$ cat src/rtl/tu_clock_rate_check.sv
// Clock-rate test unit: counts rising edges of a monitored strobe over
// ROUNDS consecutive windows and passes only if every window is in range.
module tu_clock_rate_check #(
    parameter int WINDOW  = 1024,
    parameter int ROUNDS  = 4,
    parameter int SETTLE  = 16,
    parameter int EXP_MIN = 100,
    parameter int EXP_MAX = 140,
    parameter int CNT_W   = 16
) (
    input  logic                      clock,
    input  logic                      rst,
    input  logic                      from_up_pass,
    input  logic                      mon_sig,
    output logic                      to_down_pass,
    output logic                      fail,
    output logic                      busy,
    output logic [CNT_W-1:0]          last_count,
    output logic [$clog2(ROUNDS):0]   round_idx
);

    localparam int TMAX  = (WINDOW > SETTLE) ? WINDOW : SETTLE;
    localparam int TMR_W = $clog2(TMAX + 1);
    localparam int RND_W = $clog2(ROUNDS) + 1;
    localparam logic [31:0] MIN_U = EXP_MIN;
    localparam logic [31:0] MAX_U = EXP_MAX;

    typedef enum logic [2:0] {
        S_IDLE, S_SETTLE, S_MEASURE, S_CHECK, S_PASS, S_FAIL
    } state_t;

    state_t             state_q, state_d;
    logic [TMR_W-1:0]   tmr_q, tmr_d;
    logic [CNT_W-1:0]   cnt_q, cnt_d;
    logic [CNT_W-1:0]   last_q, last_d;
    logic [RND_W-1:0]   rnd_q, rnd_d;
    logic               mon_q;
    logic               pass_q, fail_q, busy_q;
    logic               rise;
    logic               in_range;
    logic [CNT_W-1:0]   cnt_inc;

    assign rise     = mon_sig & ~mon_q;
    assign cnt_inc  = (cnt_q == '1) ? cnt_q : cnt_q + CNT_W'(rise);
    assign in_range = (32'(cnt_q) >= MIN_U) && (32'(cnt_q) <= MAX_U);

    always_comb begin
        state_d = state_q;
        tmr_d   = tmr_q;
        cnt_d   = cnt_q;
        rnd_d   = rnd_q;
        last_d  = last_q;
        case (state_q)
            S_IDLE: begin
                if (from_up_pass) begin
                    tmr_d   = '0;
                    state_d = (SETTLE == 0) ? S_MEASURE : S_SETTLE;
                end
            end
            S_SETTLE: begin
                if (tmr_q == TMR_W'(SETTLE - 1)) begin
                    tmr_d   = '0;
                    state_d = S_MEASURE;
                end else begin
                    tmr_d = tmr_q + 1'b1;
                end
            end
            S_MEASURE: begin
                // First window cycle restarts the count but keeps its own edge.
                cnt_d = (tmr_q == '0) ? CNT_W'(rise) : cnt_inc;
                if (tmr_q == TMR_W'(WINDOW - 1)) begin
                    tmr_d   = '0;
                    state_d = S_CHECK;
                end else begin
                    tmr_d = tmr_q + 1'b1;
                end
            end
            S_CHECK: begin
                last_d = cnt_q;
                tmr_d  = '0;
                if (!in_range) begin
                    state_d = S_FAIL;
                end else if (rnd_q == RND_W'(ROUNDS - 1)) begin
                    state_d = S_PASS;
                end else begin
                    rnd_d   = rnd_q + 1'b1;
                    state_d = S_MEASURE;
                end
            end
            default: ;
        endcase

        // Upstream dropping out overrides every in-progress decision.
        if (!from_up_pass &&
            (state_q == S_SETTLE || state_q == S_MEASURE || state_q == S_CHECK)) begin
            state_d = S_IDLE;
            tmr_d   = '0;
            cnt_d   = '0;
            rnd_d   = '0;
            last_d  = last_q;
        end
    end

    always_ff @(posedge clock or posedge rst) begin
        if (rst) begin
            state_q <= S_IDLE;
            tmr_q   <= '0;
            cnt_q   <= '0;
            last_q  <= '0;
            rnd_q   <= '0;
            mon_q   <= 1'b0;
            pass_q  <= 1'b0;
            fail_q  <= 1'b0;
            busy_q  <= 1'b0;
        end else begin
            state_q <= state_d;
            tmr_q   <= tmr_d;
            cnt_q   <= cnt_d;
            last_q  <= last_d;
            rnd_q   <= rnd_d;
            mon_q   <= mon_sig;
            pass_q  <= (state_d == S_PASS);
            fail_q  <= (state_d == S_FAIL);
            busy_q  <= (state_d == S_SETTLE) || (state_d == S_MEASURE) ||
                       (state_d == S_CHECK);
        end
    end

    assign to_down_pass = pass_q;
    assign fail         = fail_q;
    assign busy         = busy_q;
    assign last_count   = last_q;
    assign round_idx    = rnd_q;

endmodule

$ cat config.mk
export PLATFORM = asap7
export DESIGN_NAME = tu_clock_rate_check
export DESIGN_NICKNAME = d
export VERILOG_FILES = /design/src/rtl/tu_clock_rate_check.sv
export SDC_FILE = /design/constraint.sdc
export NUM_CORES = 1
export LEC_CHECK = 0
export ABC_CLOCK_PERIOD_IN_PS = 250
export BUFFER_PORTS_ARGS = -buffer_cell BUFx2_ASAP7_75t_R
export CORE_MARGIN = 0.5
export CORE_UTILIZATION = 30
export CORNER = BC
export DETAILED_ROUTE_END_ITERATION = 10
export GPL_ROUTABILITY_DRIVEN = 0
export PLACE_DENSITY = 0.51
export SYNTH_ARGS = -nofsm -noshare
export SYNTH_HDL_FRONTEND = slang
export SYNTH_SLANG_ARGS = --single-unit
$ cat constraint.sdc
# times in ps, capacitances in fF
create_clock -name clock -period 250 [get_ports clock]
set_clock_uncertainty 10 [all_clocks]
set_input_delay 37.5 -clock clock [delete_from_list [all_inputs] [get_ports clock]]
set_output_delay 37.5 -clock clock [all_outputs]
set_load 2 [all_outputs]
# --- Yosys cells after proc, flatten, opt, wreduce, memory -nomap -nowiden ---
# Index checks and enable logic that the tools add are counted.
word_totals:
  ff_bits: 53
  in_bits: 4
  out_inout_bits: 22
classes:
  n_reduce_logical: 17
  addsub: 3
  eq_ne: 15
  mux: 20
  bitwise_logic: 3
  n_lt_le_gt_ge: 2
op_table:
  columns: ["op", "count"]
  rows:
  - ["$mux W16", 4]
  - ["$mux W11", 4]
  - ["$pmux W11 S4", 1]
  - ["$mux W3", 10]
  - ["$add A16 B1 Y16", 1]
  - ["$eq A16 B16 Y1 const B", 1]
  - ["$ge A16 B7 Y1 const B", 1]
  - ["$le A16 B8 Y1 const B", 1]
  - ["$eq A3 B2 Y1 const B", 5]
  - ["$pmux W3 S4", 1]
  - ["$add A11 B1 Y11 const B", 1]
  - ["$eq A11 B10 Y1 const B", 1]
  - ["$eq A11 B4 Y1 const B", 1]
  - ["$logic_not A11 Y1", 1]
  - ["$eq A3 B1 Y1 const B", 2]
  - ["$eq A3 B3 Y1 const B", 2]
  - ["$reduce_and A2 Y1", 3]
  - ["$reduce_bool A2 Y1", 3]
  - ["$reduce_bool A5 Y1", 1]
  - ["$logic_or A1 B1 Y1", 4]
  - ["$add A3 B1 Y3 const B", 1]
  - ["$logic_not A3 Y1", 1]
  - ["$ne A3 B1 Y1 const B", 1]
  - ["$ne A3 B3 Y1 const B", 1]
  - ["6 further kinds", 8]

# --- Logic depth before layout (Yosys ltp) ---
# Gate-level depths: netlist of run 1.
logic_depth:
  depth_word: 8
  depth_mapped: 8

# --- Worst setup path after synthesis of run 1 ---
# No wires, ideal clock.
synth_timing:
  kind: "register -> register"
  startpoint: "reg cnt_q[6]"
  endpoint: "reg cnt_q[4]"
  synth_period_minus_slack_ps: 256.4
  path_slack_ps: -6.4
  arrival_time_ps: 231.7
  n_path_buf: 2
  stages_incl_launch_ff: 9
  setup_time_ps: 14.7
  path_cell_list: "DFFASRHQNx1 BUFx6f OR4x2 OR4x2 OA31x2 OAI21x1 BUFx6f XNOR2x1 AND2x2"
synth_between:
  elab_chain_cells: 3
synth_rtl:
  columns: ["item", "line_no", "source"]
  rows:
  - ["from (decl)", "34", "logic [CNT_W-1:0] cnt_q, cnt_d;"]
  - ["from (signal assigned)", "118", "cnt_q <= cnt_d;"]
  - ["$eq A16 B16 Y1", "44", "assign cnt_inc = (cnt_q == '1) ? cnt_q : cnt_q + CNT_W'(rise);"]
  - ["$ne A3 B1 Y1 (no line)", null, null]
  - ["$reduce_and A2 Y1 (no line)", null, null]
# Every way passes these cells.
# A chain may end at the register's enable or synchronous reset.

# --- Worst setup path in the final report of run 1 ---
layout_timing:
  startpoint: "reg cnt_q[7]"
  endpoint: "reg cnt_q[8]"
layout_between:
  elab_chain_cells: 5
layout_rtl:
  columns: ["item", "line_no", "source"]
  rows:
  - ["$add A16 B1 Y16", "44", null]
  - ["$mux W16", "44", null]
  - ["$mux W16", "70", "cnt_d = (tmr_q == '0) ? CNT_W'(rise) : cnt_inc;"]
  - ["$mux W16", "53", "case (state_q)"]
  - ["$mux W16", "94", "if (!from_up_pass &&"]
# Parallel ways exist; a longest one is shown, timed or not. The select of a mux whose other input is x is not followed.

==> impl_metrics.toml, run 1 <==
[status]
status = "finished, final reports clean"

[clocking]
cts_resized = 0
cts.path.max_buffers = 2
cts_tree = "done"
insertion_delay_ps = 44
cts_num_sinks = 53
clkSlewWorstSetupHoldPaths_ps = 21
cts-buffers-inserted = 5
cts.htree.levels = 2
cts_setup_buffers = 0
clockRootBuffer = "BUFx4"

[logic_synthesis]
synth_area_um2 = 42.87
synth.avg_cell_area_um2 = 0.1438
yosysWarnings = 1
synth_cells = 298
synthArstFlopShare_pct = 100.0
ys_types = 33
ys_seq_elements = 53
synth_flop_cell = "DFFASRHQNx1"
yosysSeqAreaShare_pct = 46.87

[die]
ios = 26
dieArea_um2 = 167.8
rows = 44
core_um2 = 141.1
die_h_um = 12.95
die_w_um = 12.95
start_util_pct = 30.37

[global_route]
grt_pass1_wl_mm = 1.282
overflow = 0
track_usage_pct = 6.085
grt_max_degree = 54
first_global_vias = 2633

[setup_path]
end_kind = "flop"
crit_path_start = "cnt_q[7]"
max_stage_delay_ps = 45
crit_fanout = 14
worstPathCellList = "OR4x2, OR4x2, OA31x2, OAI21x1, BUFx6f, OR3x4, AND3x1"
rr_endpoint = "cnt_q[8]"
ff2ff_setup_slack_ps = 9
worstPathArrival_ps = 263
crit_required_ps = 272
rr_worst_depth = 7
timing.rr.start = "cnt_q[7]"
crit_path_end = "cnt_q[8]"
path_class = "flop to flop"
cp-start-kind = "flop"
cp_common_cell = "OR4x2"
critPathSlowestCell = "DFFASRHQNx1"

[sta]
relSlewSlack_pct = 60.75
fin_crit_ps = 241.0
drv_slew = 0
rsz0062_at_grt = "false"
fin_crit_sh_pct = 96.40
tightest_slew_ps = 125.6
max_freq_mhz = 4149
setup_tns_ps = 0
setup_viol = 0
hold_violations = 0

[final_layout]
final_cell_mix = "DFFASRHQNx1, TIEHIx1, INVx1"
multi_input_area_um2 = 19.49
post_route_cells_drive_above_1_share_pct = 29.38
finalNonFillerCells = 476
seq_area_um2 = 20.09
fillers = 739
fin_nets = 392
syn2layout_area_growth_pct = 18.74
design_area_um2 = 50.90
n_antenna_cell = 0

[route]
ant_nets = 0
dr.pass1.iters = 3
via_per_inst = 6.092
drc = 0
routedWlPerCell_um = 1.645
drt-initial-drc-count = 58
wl_um = 783
vias = 2900

[min_path]
hold_path.class = "input pin to flop"
hp-start = "mon_sig"

[flow_run]
cap_violations = 0

[pwr]
power_density_nw_per_um2 = 8138
p_leak_uw = 0.03024
irDropWorstVdd_mv = 2.239
power_uw = 414.2

[placement]
placed_cells = 467
portBuffers = 25
place_area_um2 = 49.94
dp_hpwl_um = 582.8
==> worst max-delay path: cells and delay by family (launching register included) <==
| family | cells | cell delay, ps |
|---|---|---|
| AND/OR/NAND/NOR | 4 | 110 |
| AO/OA/AOI/OAI | 2 | 39 |
| flip-flops | 1 | 45 |
| buffers and inverters | 1 | 20 |
==> area by class of cell <==
| class | count | area share [%] |
|---|---|---|
| tie | 53 | 4.555 |
| clock inverter | 1 | 0.1432 |
| inverter | 42 | 3.609 |
| sequential | 53 | 39.47 |
| timing repair buffer | 47 | 7.419 |
| multi-input combinational | 186 | 38.30 |
| tap | 88 | 5.042 |
| clock buffer | 6 | 1.461 |
==> cells in the mapped netlist (all sizes together) (4+ instances only) <==
master / instances / area, µm²
OA21: 24 / 2.449
AND3: 17 / 1.487
NOR2: 8 / 0.6998
OR3: 14 / 1.487
INV: 42 / 1.837
DFFASRHQN: 53 / 20.09
AND2: 7 / 0.6124
AOI21: 5 / 0.5832
BUF: 16 / 1.400
AO21: 20 / 1.750
OA211: 4 / 0.4666
AND4: 5 / 0.5103
NAND2: 24 / 2.100
OAI21: 18 / 2.100
OR2: 8 / 0.7582
XNOR2: 6 / 0.9914
OR4: 11 / 1.166
OR5: 4 / 0.4666
==> state kept, by name (all words and copies together), names as in the netlist <==
register / flops
tmr_q: 11
state_q: 3
fail: 1
last_count: 16
busy: 1
cnt_q: 16
mon_q: 1
to_down_pass: 1
round_idx: 3
==> power by group <==
group / switching (µW) / internal (µW) / leakage, µW / total, µW
registers: 0.130 / 216 / 0.00600 / 216
logic: 17.2 / 3.20 / 0.0236 / 20.4
clock network: 100 / 77.5 / 0.000658 / 178
total: 118 / 297 / 0.0302 / 414
==> repair_timing <==
action / CTS / global route
hold buffers: 2 / 0
endpoints found under the setup margin: 0 / 0
hold endpoints to repair: 1 / 0
==> stage by stage <==
stage               util [%]  setup slack (ps)  hold slack (ps)
detailed placement     35.38             15.19            30.21
finish                 36.06             9.005            5.463
global placement       35.38             16.64            30.16
floorplan                  -            -4.227            17.53
global route           36.06             5.353            4.268
CTS                    36.06             12.15            4.921
==> how the worst min path moves through the flow <==
stage	end	slack [ps]	cells after the start
floorplan	mon_q	18	0
CTS	mon_q	5	3
global route	mon_q	4	3
global placement	mon_q	30	1
finish	mon_q	5	3
detailed placement	mon_q	30	1
==> layer usage <==
metal	routed length (µm)	track usage, %
M2	357	15.47
M3	356	11.21
M4	53	1.543
M5	15	1.611
M6	0	0
M7	0	0
==> logic make-up (layout without fill, tap and decap cells) <==
logic type             Yosys count  count (layout)  share of synthesized area [%]
flip-flops                      53              53                          46.87
other                            1              53                         0.1020
AND/OR/NAND/NOR                 99              99                          22.04
AO/OA/AOI/OAI                   79              79                          20.37
buffers and inverters           58              96                          7.551
XOR/XNOR                         8               8                          3.061
Power figures use the tool's default switching activity.
==> inputs of run 2 (changes only) <==
--- a/config.mk
+++ b/config.mk
@@ -5,14 +5,14 @@
 export SDC_FILE = /design/constraint.sdc
 export NUM_CORES = 1
 export LEC_CHECK = 0
-export ABC_CLOCK_PERIOD_IN_PS = 250
+export ABC_CLOCK_PERIOD_IN_PS = 230
 export BUFFER_PORTS_ARGS = -buffer_cell BUFx2_ASAP7_75t_R
 export CORE_MARGIN = 0.5
 export CORE_UTILIZATION = 30
 export CORNER = BC
 export DETAILED_ROUTE_END_ITERATION = 10
 export GPL_ROUTABILITY_DRIVEN = 0
-export PLACE_DENSITY = 0.51
+export PLACE_DENSITY = 0.5
 export SYNTH_ARGS = -nofsm -noshare
 export SYNTH_HDL_FRONTEND = slang
 export SYNTH_SLANG_ARGS = --single-unit
==> constraint.sdc (replaced) <==
# times in ps, capacitances in fF
create_clock -name clock -period 230 [get_ports clock]
set_clock_uncertainty 10 [all_clocks]
set_input_delay 34.5 -clock clock [delete_from_list [all_inputs] [get_ports clock]]
set_output_delay 34.5 -clock clock [all_outputs]
set_load 2 [all_outputs]
==> run 2 against run 1 <==
Effect of this change: the run now ends with setup timing unresolved; first-iteration DRC count rose by 19%; final cell count rose by 8.6%; combinational power rose by 10%; flip-flop and latch count did not move; critical path depth did not move; core utilization rose by 2.6 points; maximum frequency rose by 4.1%; sequential share of layout area fell by 2.7 points; worst hold slack got worse by 3.1 ps; sequential power rose by 9%; critical path type unchanged; critical endpoint is now cnt_q[14].
==> impl_metrics.toml, run 2 (synthesis results as in run 1) <==
[status]
status = "complete, but fails checks"
violations = "setup timing"

[clocking]
clockRootBuffer = "BUFx4"
clkSlewWorstSetupHoldPaths_ps = 22
cts_tree = "done"
cts-buffers-inserted = 5
cts.htree.levels = 2
cts_num_sinks = 53
insertion_delay_ps = 45
cts.path.max_buffers = 2

[setup_path]
end_kind = "flop"
path_class = "flop to flop"
worstPathArrival_ps = 252
crit_fanout = 5
rr_worst_depth = 7
cp-start-kind = "flop"
crit_required_ps = 251

[die]
rows = 44
ios = 26
core_um2 = 141.1
die_w_um = 12.95
dieArea_um2 = 167.8
die_h_um = 12.95
start_util_pct = 30.37

[pwr]
power.switching_uw = 132.5
combinationalPowerShare_pct = 5.2
power_density_nw_per_um2 = 7968
seq_power_share_pct = 53.9
intPower_uw = 302.7
switching_share_pct = 30.45
p_leak_uw = 0.03564
power_frac_clock_pct = 40.9
irDropWorstVdd_mv = 2.778

[global_route]
overflow = 0
grt_pass1_wl_mm = 1.320
track_usage_pct = 6.186
grt_max_degree = 54
first_global_vias = 2749

[route]
routedWlPerCell_um = 1.518
drc = 0
wl_um = 785
drt-initial-drc-count = 69
via_per_inst = 5.872
dr.pass1.iters = 3
vias = 3036
ant_nets = 0

[final_layout]
fillers = 728
layout_commonest_cell = "BUFx3"
fin_nets = 432
design_area_um2 = 54.63
post_route_cells_drive_above_1_share_pct = 36.83
final_cell_mix = "BUFx3, DFFASRHQNx1, TIEHIx1"
syn2layout_area_growth_pct = 27.45
n_antenna_cell = 0

[min_path]
hold_depth = 3
hold_path.class = "input pin to flop"

[placement]
dp_hpwl_um = 611.7
portBuffers = 25
place_area_um2 = 52.68

[sta]
worst_slack_ps = -1.537
hold_violations = 0
fin_crit_ps = 231.5
tightest_slew_ps = 129.2
drv_slew = 0
relSlewSlack_pct = 59.63
max_freq_mhz = 4319
setup_viol = 1
whs_ps = 2.339
fin_crit_sh_pct = 100.7
rsz0062_at_grt = "true"

[flow_run]
cap_violations = 0
## run 2: cell count changes in the layout (fill, tap and decap cells not counted), sizes merged
cell	delta
BUF	+40
INV	+1
## run 2: layer usage
layer | routed length, µm | vias to the layer above | GRT usage [%]
M1 | - | 1208 | -
M2 | 348 | 1721 | 15.25
M3 | 382 | 87 | 11.97
M4 | 35 | 20 | 1.302
M5 | 18 | 0 | 1.686
M6 | 0 | 0 | 0
M7 | 0 | - | 0
## run 2: worst max-delay path, stage by stage, from the launching register on
cell and delay, ps:
DFFASRHQNx1 46, OR4x2 35, OR4x2 35, BUFx6f 16, OR3x1 21, OR3x1 24, XNOR2x1 9, AO32x1 21
## run 2: power by group through the flow
stage	Combinational, µW	Clock (µW)	Sequential, µW
final	22.5	178	235
after global placement	21.8	0	243
after CTS	22.6	184	235
after detailed placement	21.8	0	243
after floorplan	17.8	0	243
after global routing	24.6	193	235
## run 2: timing repair
item,4_1_cts,5_1_grt
hold endpoints to repair,1,0
gates resized for setup,5,1
pin swaps,6,7
setup buffers,4,6
hold buffers,2,0
setup endpoints to repair,5,13
## run 2: layout make-up
class | count | area (µm²) | area share [%]
inverter | 42 | 1.852 | 3.389
tap | 88 | 2.566 | 4.697
clock buffer | 6 | 0.5832 | 1.068
multi-input combinational | 186 | 19.57 | 35.82
sequential | 53 | 20.09 | 36.78
tie | 53 | 2.318 | 4.243
timing repair buffer | 87 | 7.480 | 13.69
clock inverter | 2 | 0.1750 | 0.3203
## run 2: per-stage QoR
stage,setup WS (ps),TNS (ps),instances,utilization (%),power [µW]
final,-1.537,-1.537,517,38.71,435.3
after global routing,-7.072,-17.22,517,38.71,452.6
after CTS,-2.070,-2.070,511,38.33,441.1
after detailed placement,-4.831,-9.809,497,37.32,264.5
after global placement,-5.522,-6.842,497,37.32,264.5
after floorplan,-24.10,-163.7,350,-,261.1
## run 2: final timing paths
check | end | slack, ps | startpoint
worst max-delay path | cnt_q[14] | -2 | cnt_q[5]
worst min-delay path | mon_q | 2 | mon_sig
worst max register to register | cnt_q[14] | -2 | cnt_q[5]
worst min register to register | last_count[2] | 39 | last_count[2]
max in group asynchronous | cnt_q[13] | 165 | rst
min in group asynchronous | last_count[7] | 10 | rst
